### src/rtl/debug_mem_dump.sv
// Debug memory dump engine: walks the data RAM debug port from word 0 to
// N_WORDS-1 and streams each word MSB byte first on a valid/ready byte bus.
module debug_mem_dump #(
  parameter int unsigned LEN     = 32,
  parameter int unsigned NB_BYTE = 8,
  parameter int unsigned NB_ADDR = 11,
  parameter int unsigned N_WORDS = 2048
) (
  input  logic               i_clk,
  input  logic               i_rst,
  input  logic               i_start,
  output logic [NB_ADDR-1:0] o_mem_addr,
  output logic               o_mem_en,
  input  logic [LEN-1:0]     i_mem_data,
  output logic [NB_BYTE-1:0] o_tx_data,
  output logic               o_tx_valid,
  input  logic               i_tx_ready,
  output logic               o_busy,
  output logic               o_done
);

  localparam int unsigned CNT_W     = 2;
  localparam logic [CNT_W-1:0]   LAST_BYTE = CNT_W'(LEN / NB_BYTE - 1);
  localparam logic [NB_ADDR-1:0] LAST_ADDR = NB_ADDR'(N_WORDS - 1);

  typedef enum logic [2:0] {
    S_IDLE,
    S_FETCH,
    S_CAPTURE,
    S_SEND,
    S_DONE
  } state_t;

  state_t             state_q, state_d;
  logic [NB_ADDR-1:0] addr_q, addr_d;
  logic [CNT_W-1:0]   cnt_q, cnt_d;
  logic [LEN-1:0]     shift_q, shift_d;
  logic               mem_en_q, mem_en_d;
  logic               tx_valid_q, tx_valid_d;
  logic               busy_q, busy_d;
  logic               done_q, done_d;

  // Next-state, datapath and next-output decode; outputs follow the next state.
  always_comb begin
    state_d = state_q;
    addr_d  = addr_q;
    cnt_d   = cnt_q;
    shift_d = shift_q;

    case (state_q)
      S_IDLE: begin
        if (i_start) begin
          state_d = S_FETCH;
          addr_d  = '0;
        end
      end
      S_FETCH: begin
        state_d = S_CAPTURE;
      end
      S_CAPTURE: begin
        shift_d = i_mem_data;
        cnt_d   = '0;
        state_d = S_SEND;
      end
      S_SEND: begin
        if (tx_valid_q && i_tx_ready) begin
          if (cnt_q != LAST_BYTE) begin
            shift_d = shift_q << NB_BYTE;
            cnt_d   = cnt_q + CNT_W'(1);
          end else if (addr_q == LAST_ADDR) begin
            state_d = S_DONE;
          end else begin
            addr_d  = addr_q + NB_ADDR'(1);
            state_d = S_FETCH;
          end
        end
      end
      S_DONE: begin
        addr_d  = '0;
        state_d = S_IDLE;
      end
      default: begin
        state_d = S_IDLE;
      end
    endcase

    mem_en_d   = (state_d == S_FETCH);
    tx_valid_d = (state_d == S_SEND);
    busy_d     = (state_d != S_IDLE);
    done_d     = (state_d == S_DONE);
  end

  // State, datapath and output registers; reset aborts any dump in flight.
  always_ff @(posedge i_clk or posedge i_rst) begin
    if (i_rst) begin
      state_q    <= S_IDLE;
      addr_q     <= '0;
      cnt_q      <= '0;
      shift_q    <= '0;
      mem_en_q   <= 1'b0;
      tx_valid_q <= 1'b0;
      busy_q     <= 1'b0;
      done_q     <= 1'b0;
    end else begin
      state_q    <= state_d;
      addr_q     <= addr_d;
      cnt_q      <= cnt_d;
      shift_q    <= shift_d;
      mem_en_q   <= mem_en_d;
      tx_valid_q <= tx_valid_d;
      busy_q     <= busy_d;
      done_q     <= done_d;
    end
  end

  assign o_mem_addr = addr_q;
  assign o_mem_en   = mem_en_q;
  assign o_tx_data  = shift_q[LEN-1 -: NB_BYTE];
  assign o_tx_valid = tx_valid_q;
  assign o_busy     = busy_q;
  assign o_done     = done_q;

endmodule

### config.mk
export PLATFORM = asap7
export DESIGN_NAME = debug_mem_dump
export DESIGN_NICKNAME = d
export VERILOG_FILES = /design/src/rtl/debug_mem_dump.sv
export SDC_FILE = /design/constraint.sdc
export NUM_CORES = 1
export LEC_CHECK = 0
export BUFFER_PORTS_ARGS = -buffer_cell BUFx2_ASAP7_75t_R
export CAP_MARGIN = 20
export CORE_MARGIN = 1.2
export CORE_UTILIZATION = 55
export CORNER = TC
export CTS_CLUSTER_SIZE = 10
export DETAILED_ROUTE_END_ITERATION = 7
export PLACE_DENSITY = 0.8
export SLEW_MARGIN = 15
export SYNTH_ARGS = -nofsm -noshare
export SYNTH_HDL_FRONTEND = slang
export SYNTH_SLANG_ARGS = --single-unit
### constraint.sdc
# times in ps, capacitances in fF
create_clock -name i_clk -period 288 [get_ports i_clk]
set_input_delay 43.2 -clock i_clk [delete_from_list [all_inputs] [get_ports i_clk]]
set_output_delay 43.2 -clock i_clk [all_outputs]
set_load 1 [all_outputs]
==> metrics.md, run 1 <==
| Metric | Value |
|---|---|
| Die Ht | `11.3 µm` |
| Largest net degree at the start of global routing | `33` |
| Die width | `11.3 µm` |
| Clock Power Share | `10.5%` |
| Area growth syn-to-layout | `21.2%` |
| Via count of the first global-routing pass | `3049` |
| Top cells by area, synth | `DFFASRHQNx1 (46%), OA21x2 (7.5%), OR3x1 (6.3%)` |
| Final Critical Period | `281 ps` |
| Total die area | `127 µm²` |
| CTS tree | `done` |
| Combinational Power Share | `57.7%` |
| Multi-input gate area | `18.7 µm²` |
| Int Power | `0.727 mW` |
| H-tree Lvls | `2` |
| Buffers on Ports | `58` |
| Crit-path cells | `OR5x1, NOR3x1, OA31x2, OA21x2` |
| Most frequent cell after synthesis | `INVx1` |
| Yosys warning count | `1` |
| Synthesized cell area | `43.3 µm²` |
| Critical path class | `register to register` |
| Setup bufs post-CTS | `0` |
| Synth top cells by count | `INVx1 (56), DFFASRHQNx1 (52), OA21x2 (32), OR3x1 (31), BUFx2 (27)` |
| Net Sw Power | `0.423 mW` |
| Synth top area share | `45.5%` |
| CTS max path bufs | `2` |
| Number of synthesized register bits | `52` |
| Total power | `1.15 mW` |
| Final hold vios | `0` |
| DP HPWL | `593 µm` |
| Nets | `467` |
| Primary FF master, synth | `DFFASRHQNx1` |
| Reg2Reg Setup Slack | `7 ps` |
| Yosys cell types | `25` |
| Mapped Cells | `320` |
| # IOs | `59` |
| Critical Path AT | `328 ps` |
| Pleak | `37.5 nW` |
| Ant diodes | `0` |
| CTS root buf | `BUFx2` |
| Fin Setup TNS | `0 ps` |
| PD cells | `21900 mW/mm²` |
| WL final | `785 µm` |
| Fill cell count | `433` |
| CTS sink cnt | `52` |
| GRT overflow | `0` |
| Vias | `3176` |
| VDD IR max | `8.37 mV` |
| Synth area leader | `DFFASRHQNx1` |
| Slowest cell on crit path | `DFFASRHQNx1` |
| Post-route DRC violation count | `0` |
| FP Rows | `32` |
| Worst skew pair latency | `57 ps` |
| Initial DRT Pass Iterations | `4` |
| RSZ-0062 raised after global routing | `false` |
| Post-synthesis sequential area ratio | `45.5%` |
| Final period utilization | `97.7%` |
| CP peak stage delay | `78 ps` |
| Layout cell share with drive strength beyond 1 | `35.9%` |
| GP Congestion | `0.572` |
| Number of vias per cell | `6.40` |
| Fmax | `3550 MHz` |
| Initial core utilization | `56.9%` |
| Switching share of power | `36.8%` |
| Max-cap violations | `0` |
| Max_slew headroom | `68.0%` |
| Clk_skew | `5.64 ps` |
| Core area | `76.0 µm²` |
| Outcome | `finished clean` |
| Setup-failing EPs final | `0` |
| Drt wl/cell | `1.58 µm` |
| Ys async rst share | `100%` |
| Clock transition at path regs | `43 ps` |
| Post-route ant nets | `0` |
| Worst Max-Slew Pin Slew | `102 ps` |
| GRT Overall Usage | `7.88%` |
| Total CTS buffers | `5` |
| FF+latch area | `19.7 µm²` |
| Drt initial violations | `64` |
| First-pass GRT wire length | `1.32 mm` |
| Syn_area_per_cell | `0.135 µm²` |
| Sequential group share of total power | `31.7%` |
| Startpoint Class | `register` |
| Worst Path Required | `334 ps` |
| Hold crit path type | `input port to register` |
| Max-slew violations | `0` |
| CP Capture Type | `register` |
| Worst Path Max Fanout | `7` |
[per-layer routing]
layer  track usage [%]  routed length (µm)  up-vias
M3                16.2                 394      195
M2                17.6                 274     1686
M6                   0                   0        0
M1                   -                   -     1259
M7                   0                   0        -
M4                2.28                  82       36
M5                2.43                  32        0
[critical path: cells and delay by family, from the launching register on]
family           cells  cell delay, ps
flip-flops           1              78
AO/OA/AOI/OAI        2              63
AND/OR/NAND/NOR      2             127
[power by group through the flow]
| stage | registers (mW) | clock network (mW) | logic, mW |
|---|---|---|---|
| 5_1_grt | 0.371 | 0.129 | 0.701 |
| 2_1_floorplan | 0.373 | 0 | 0.596 |
| 3_5_place_dp | 0.374 | 0 | 0.661 |
| 6_report | 0.365 | 0.121 | 0.664 |
| 4_1_cts | 0.366 | 0.123 | 0.664 |
| 3_3_place_gp | 0.372 | 0 | 0.651 |
[path summary, 6_finish.rpt]
kind                                        endpoint  cells past startpoint                 startpoint
min in group asynchronous  o_mem_addr[4]$_DFFE_PP0P_                      3                      i_rst
hold reg to reg              shift_q[25]$_DFFE_PP0P_                      1    shift_q[25]$_DFFE_PP0P_
hold / removal                      o_busy$_DFF_PP0_                      2                    i_start
max in group asynchronous    shift_q[16]$_DFFE_PP0P_                      4                      i_rst
setup reg to reg           o_mem_addr[2]$_DFFE_PP0P_                      4  o_mem_addr[3]$_DFFE_PP0P_
setup / recovery           o_mem_addr[2]$_DFFE_PP0P_                      4  o_mem_addr[3]$_DFFE_PP0P_
[cell type report]
class	count	area share [%]
Tie cell	52	4.34
Multi-Input combinational cell	180	35.7
Timing Repair Buffer	83	12.2
Inverter	57	4.81
Sequential cell	52	37.6
Clock buffer	8	1.81
Tap cell	64	3.56
[flip-flops by register name, summed over array words and instances (netlist names)]
signal	cells
o_mem_en	1
shift_q	32
o_done	1
o_tx_valid	1
cnt_q	2
o_mem_addr	11
state_q	3
o_busy	1
[cell families after synthesis]
logic type / after synthesis / share of synthesized area (%)
buf+inv: 87 / 11.2
flops: 52 / 45.5
simple gates: 85 / 18.1
compound gates: 95 / 25.0
other cells: 1 / 0.101
[stage by stage]
| stage | std cells | hold WS (ps) | worst slack, ps | instance area [µm²] | utilization [%] |
|---|---|---|---|---|---|
| after floorplan | 371 | 53.9 | 12.0 | 45.5 | - |
| after global placement | 479 | 57.9 | 19.1 | 50.8 | 66.8 |
| after detailed placement | 479 | 58.3 | 15.3 | 50.8 | 66.8 |
| after CTS | 494 | 0.520 | 9.15 | 52.3 | 68.7 |
| after global routing | 496 | 0.623 | 3.38 | 52.5 | 69.0 |
| final | 496 | 4.86 | 6.57 | 52.5 | 69.0 |
[placed cells by master, fill, tap and decap left out]
cell type	instances
OR4x1	1
OA31x2	7
DFFASRHQNx1	52
OR3x1	31
BUFx3	14
AND2x2	4
NOR2x1	6
AND3x1	20
OR5x1	2
OA211x2	11
INVx2	2
NOR3x1	1
BUFx6f	2
AO21x1	17
AO32x1	8
BUFx10	2
NAND2x2	1
NAND2x1	1
BUFx8	1
TIEHIx1	52
AND4x1	4
OAI21x1	11
OR2x2	7
OA21x2	32
INVx1	55
AOI21x1	9
AND5x1	7
BUFx2	72
[repair_timing]
action,CTS,global route
setup endpoints to repair,0,8
resized for setup,0,1
hold buffers,7,2
hold endpoints to repair,9,2
(Power assumes the default switching activity.)
==> inputs of run 2 (changes only) <==
Settings changed: CORE_MARGIN 1.2 to 1.5.
==> run 2 against run 1 <==
  * Utilization is 0.82 points lower
  * Clock-buffer cell count is 1 lower
  * Total power is 0.44% lower
  * Combinational power hardly changed
  * Non-clock buffer count is 2 lower
  * Flip-flop and latch count stayed put
  * Cell area is 0.58% lower
  * Fmax is 0.76% higher
  * Wire length is 3.1% higher
  * Largest cell class unchanged
==> metrics.md, run 2 (synthesis gave the netlist of run 1 again) <==
| Metric | Value |
|---|---|
| Clock Power Share | `10.3%` |
| Critical Path AT | `325 ps` |
| Largest net degree at the start of global routing | `35` |
| Final period utilization | `97.0%` |
| Design area | `52.2 µm²` |
| CTS root buf | `BUFx2` |
| Die Ht | `11.9 µm` |
| Biggest register | `shift_q` |
| Buffers on Ports | `58` |
| Setup ws final | `8.68 ps` |
| Int Power | `0.715 mW` |
| GRT Overall Usage | `7.20%` |
| First-pass GRT wire length | `1.34 mm` |
| Combinational Power Share | `57.8%` |
| Switching share of power | `37.6%` |
| Nets | `465` |
| GRT overflow | `0` |
| Fill cell count | `454` |
| Total die area | `141 µm²` |
| WL M4 | `81 µm` |
| GP Congestion | `0.539` |
| Ant diodes | `0` |
| H-tree Lvls | `2` |
| Post-route DRC violation count | `0` |
| Outcome | `finished clean` |
| Via count of the first global-routing pass | `3125` |
| Setup bufs post-CTS | `0` |
| Area growth syn-to-layout | `20.5%` |
| Initial core utilization | `56.6%` |
| Worst skew pair latency | `59 ps` |
| Fmax | `3580 MHz` |
| FP Rows | `32` |
| Total CTS buffers | `5` |
| RSZ-0062 raised after global routing | `false` |
| Initial DRT Pass Iterations | `4` |
| Net Sw Power | `0.430 mW` |
| CTS tree | `done` |
| Layout cell share with drive strength beyond 1 | `35.6%` |
| Worst slack, placed | `16.4 ps` |
| Final hold vios | `0` |
| Routed M2 length | `282 µm` |
| Max-slew violations | `0` |
| Clk_skew | `7.04 ps` |
| Max FFs per register | `32` |
| Worst Path Required | `333 ps` |
| Post-route ant nets | `0` |
| Max-cap violations | `0` |
| Max_slew headroom | `72.8%` |
| Die width | `11.9 µm` |
| Number of vias per cell | `6.39` |
| Startpoint Class | `register` |
| Pleak | `36.9 nW` |
| WL final | `809 µm` |
| Commonest cells after routing, fill and taps aside | `BUFx2 (72), INVx1 (55), DFFASRHQNx1 (52), TIEHIx1 (52), OA21x2 (32)` |
| Sequential group share of total power | `31.9%` |
| Fin Setup TNS | `0 ps` |
| CTS max path bufs | `2` |
| Placed instance area | `50.6 µm²` |
| Commonest non-fill, non-tap cell in the layout | `BUFx2` |
| Core area | `76.5 µm²` |
| Setup-failing EPs final | `0` |
| DP HPWL | `619 µm` |
| Worst Max-Slew Pin Slew | `87.1 ps` |
| Worst Path Max Fanout | `12` |
| CP Capture Type | `register` |
| Drt wl/cell | `1.64 µm` |
| Clock transition at path regs | `47 ps` |
| Final Critical Period | `279 ps` |
| PD cells | `22000 mW/mm²` |
| Worst hold slack | `4.64 ps` |
| Hold crit path type | `input port to register` |
| Critical path class | `register to register` |
| # IOs | `59` |
| VDD IR max | `6.34 mV` |
| CTS sink cnt | `52` |
| Drt initial violations | `73` |
| M3 wire length | `416 µm` |
| Vias | `3159` |
| Total power | `1.15 mW` |
| Max Used Layer | `M5` |
-- run 2: cell count changes in the layout (fill, tap and decap cells not counted) --
| cell | before | now |
|---|---|---|
| BUFx6f | 2 | 1 |
| INVx5 | 0 | 1 |
| BUFx3 | 14 | 13 |
| BUFx8 | 1 | 0 |
-- run 2: metrics by stage --
step	util, %	cells
6_report	68.2	494
5_1_grt	68.2	494
4_1_cts	68.1	494
3_5_place_dp	66.1	477
3_3_place_gp	66.1	477
2_1_floorplan	-	371
-- run 2: per-layer routing --
layer	global-route usage [%]	vias up
M1	-	1255
M2	14.6	1697
M3	15.8	177
M6	0	0
M4	2.58	30
M7	0	-
M5	1.94	0
-- run 2: repair_timing --
item	in CTS	in global routing
gates resized for setup	0	1
hold buffers	9	0
setup endpoints to repair	0	16
endpoints found under the hold margin	26	0
-- run 2: path summary, 6_finish.rpt --
path | start | end | slack (ps) | cells after the start
max | state_q[1]$_DFF_PP0_ | o_mem_addr[2]$_DFFE_PP0P_ | 9 | 4
min reg2reg | shift_q[30]$_DFFE_PP0P_ | shift_q[30]$_DFFE_PP0P_ | 55 | 1
min in group asynchronous | i_rst | shift_q[28]$_DFFE_PP0P_ | 8 | 3
max in group asynchronous | i_rst | shift_q[8]$_DFFE_PP0P_ | 193 | 4
max reg2reg | state_q[1]$_DFF_PP0_ | o_mem_addr[2]$_DFFE_PP0P_ | 9 | 4
min | i_start | o_busy$_DFF_PP0_ | 5 | 2
-- run 2: power groups by stage --
stage	registers (mW)	logic [mW]	clock network, mW
after floorplan	0.373	0.596	0
after global placement	0.372	0.648	0
after detailed placement	0.373	0.658	0
after CTS	0.366	0.662	0.118
after global routing	0.370	0.696	0.124
final	0.366	0.662	0.118
-- run 2: worst max-delay path, cell delays in order, from the launching register on --
cell         delay [ps]
DFFASRHQNx1          84
NOR2x1               30
AND5x1               76
AND5x1               52
OA21x2               23
-- run 2: cell type report --
cell class / instances / area [µm²] / share of cell area (%)
Multi-Input combinational cell: 180 / 18.7 / 35.9
Clock inverter: 1 / 0.102 / 0.196
Tie cell: 52 / 2.27 / 4.36
Sequential cell: 52 / 19.7 / 37.8
Clock buffer: 7 / 0.773 / 1.48
Timing Repair Buffer: 81 / 6.17 / 11.8
Tap cell: 64 / 1.87 / 3.58
Inverter: 57 / 2.52 / 4.84
==> inputs of run 3 (changes only) <==
Clock period 288 ps to 270 ps, I/O delays scaled along.
==> run 3 against run 2 <==
  * Via count is 1.5% higher
  * Final cell count up 3.4%
  * Non-clock buffer count is 17 higher
  * Wire length rose by 2.5%
  * Clock power grew 11%
  * Critical endpoint is now o_mem_addr[0]$_DFFE_PP0P_
  * Largest cell class unchanged
  * Largest power group unchanged
==> metrics.md, run 3 (synthesis gave the netlist of run 1 again) <==
| Metric | Value |
|---|---|
| Post-route ant nets | `0` |
| Biggest register | `shift_q` |
| Max-cap violations | `0` |
| # IOs | `59` |
| Buffers on Ports | `58` |
| Setup ws final | `4.10 ps` |
| Die width | `11.9 µm` |
| Final Util | `70.6%` |
| Worst Path Max Fanout | `8` |
| Initial core utilization | `56.6%` |
| First-pass GRT wire length | `1.34 mm` |
| Startpoint Class | `register` |
| Die Ht | `11.9 µm` |
| Ant diodes | `0` |
| CTS root buf | `BUFx2` |
| Outcome | `finished clean` |
| Total CTS buffers | `5` |
| Non-Filler Instances | `511` |
| CTS tree | `done` |
| M2 layer usage reported by global route | `14.9%` |
| PD cells | `23400 mW/mm²` |
| Commonest cells after routing, fill and taps aside | `BUFx2 (73), INVx1 (55), DFFASRHQNx1 (52), TIEHIx1 (52), OA21x2 (32)` |
| Final Critical Period | `266 ps` |
| FP Rows | `32` |
| Drt initial violations | `77` |
| M4 Use GR | `2.84%` |
| Fmax | `3760 MHz` |
| Fill cell count | `404` |
| Sequential group share of total power | `30.8%` |
| Setup-failing EPs final | `0` |
| Combinational Power Share | `58.9%` |
| Net Sw Power | `0.459 mW` |
| Final hold vios | `0` |
| Drt wl/cell | `1.62 µm` |
| Layout cell share with drive strength beyond 1 | `38.3%` |
| Worst slack, placed | `10.9 ps` |
| Total die area | `141 µm²` |
| Grt M3 use | `15.4%` |
| Switching share of power | `36.3%` |
| Max-slew violations | `0` |
| Initial DRT Pass Iterations | `3` |
| Clk_skew | `7.35 ps` |
| Routed M2 length | `298 µm` |
| Nets | `482` |
| Max FFs per register | `32` |
| Vias | `3205` |
| Via count of the first global-routing pass | `3034` |
| VDD IR max | `7.24 mV` |
| Worst skew pair latency | `59 ps` |
| Number of vias per cell | `6.27` |
| Critical Path AT | `321 ps` |
| M3 wire length | `417 µm` |
| GRT overflow | `0` |
| GRT Overall Usage | `7.24%` |
| CTS max path bufs | `2` |
| CP Capture Type | `register` |
| Clock transition at path regs | `47 ps` |
| Fin Setup TNS | `0 ps` |
| Final period utilization | `98.5%` |
| GP Congestion | `0.533` |
| Worst Max-Slew Pin Slew | `115 ps` |
| GR peak layer | `M3` |
| H-tree Lvls | `2` |
| Clock Power Share | `10.4%` |
| CTS sink cnt | `52` |
| Critical path class | `register to register` |
| WL M4 | `82 µm` |
| Worst Path Required | `326 ps` |
| Post-route DRC violation count | `0` |
| Hold crit path type | `input port to register` |
| WL final | `829 µm` |
| Area growth syn-to-layout | `24.9%` |
| Int Power | `0.805 mW` |
| Worst hold slack | `12.2 ps` |
| Placed instance area | `51.6 µm²` |
| Total power | `1.26 mW` |
| Pleak | `40.6 nW` |
| Reg2Reg Setup Slack | `4 ps` |
| Max_slew headroom | `64.0%` |
| Commonest non-fill, non-tap cell in the layout | `BUFx2` |
| Largest net degree at the start of global routing | `33` |
| DP HPWL | `623 µm` |
| Design area | `54.0 µm²` |
| Inst Count DP | `487` |
| Core area | `76.5 µm²` |
==> run 3: changes by cell type in the layout (fill, tap and decap cells not counted), sizes merged <==
cell,before,now
BUF,88,106
INV,58,57
==> run 3: worst max-delay path, stage by stage (launching register included) <==
cell and delay [ps]:
DFFASRHQNx1 84, OR2x2 35, OR5x1 57, BUFx3 34, OA21x2 28, OA21x2 24
==> run 3: timing repair <==
action | CTS | global route
hold buffers | 9 | 1
setup buffers | 0 | 6
gates resized for setup | 0 | 3
hold endpoints to repair | 9 | 1
setup endpoints to repair | 0 | 21
==> run 3: cell type report <==
cell class	instances	area (µm²)	share of cell area [%]
well taps	64	1.87	3.45
tie cells	52	2.27	4.21
clock buffers	8	0.948	1.75
inverters	57	2.52	4.67
multi-input cells	180	18.8	34.8
flip-flops and latches	52	19.7	36.5
repair buffers	98	7.90	14.6
==> run 3: final timing paths <==
path                                         startpoint                        end  cells past startpoint
worst max-delay path               state_q[1]$_DFF_PP0_  o_mem_addr[0]$_DFFE_PP0P_                      5
worst min-delay path                     i_mem_data[31]    shift_q[31]$_DFFE_PP0P_                      4
worst max register to register     state_q[1]$_DFF_PP0_  o_mem_addr[0]$_DFFE_PP0P_                      5
worst min register to register  shift_q[27]$_DFFE_PP0P_    shift_q[27]$_DFFE_PP0P_                      1
max in group asynchronous                         i_rst     shift_q[5]$_DFFE_PP0P_                      4
min in group asynchronous                         i_rst    shift_q[29]$_DFFE_PP0P_                      3
==> run 3: routing by layer <==
layer  vias to the layer above  part of all wire [%]
M3                         166                    50
M5                           0                   3.6
M2                        1721                    36
M4                          29                   9.9
M1                        1289                     -
M6                           0                     0
M7                           -                     0
==> run 3: power groups by stage <==
stage	combinational [mW]	clock, mW	sequential, mW
after floorplan	0.636	0	0.397
after global placement	0.728	0	0.397
after detailed placement	0.736	0	0.397
after CTS	0.740	0.131	0.390
after global routing	0.783	0.138	0.394
final	0.744	0.131	0.389
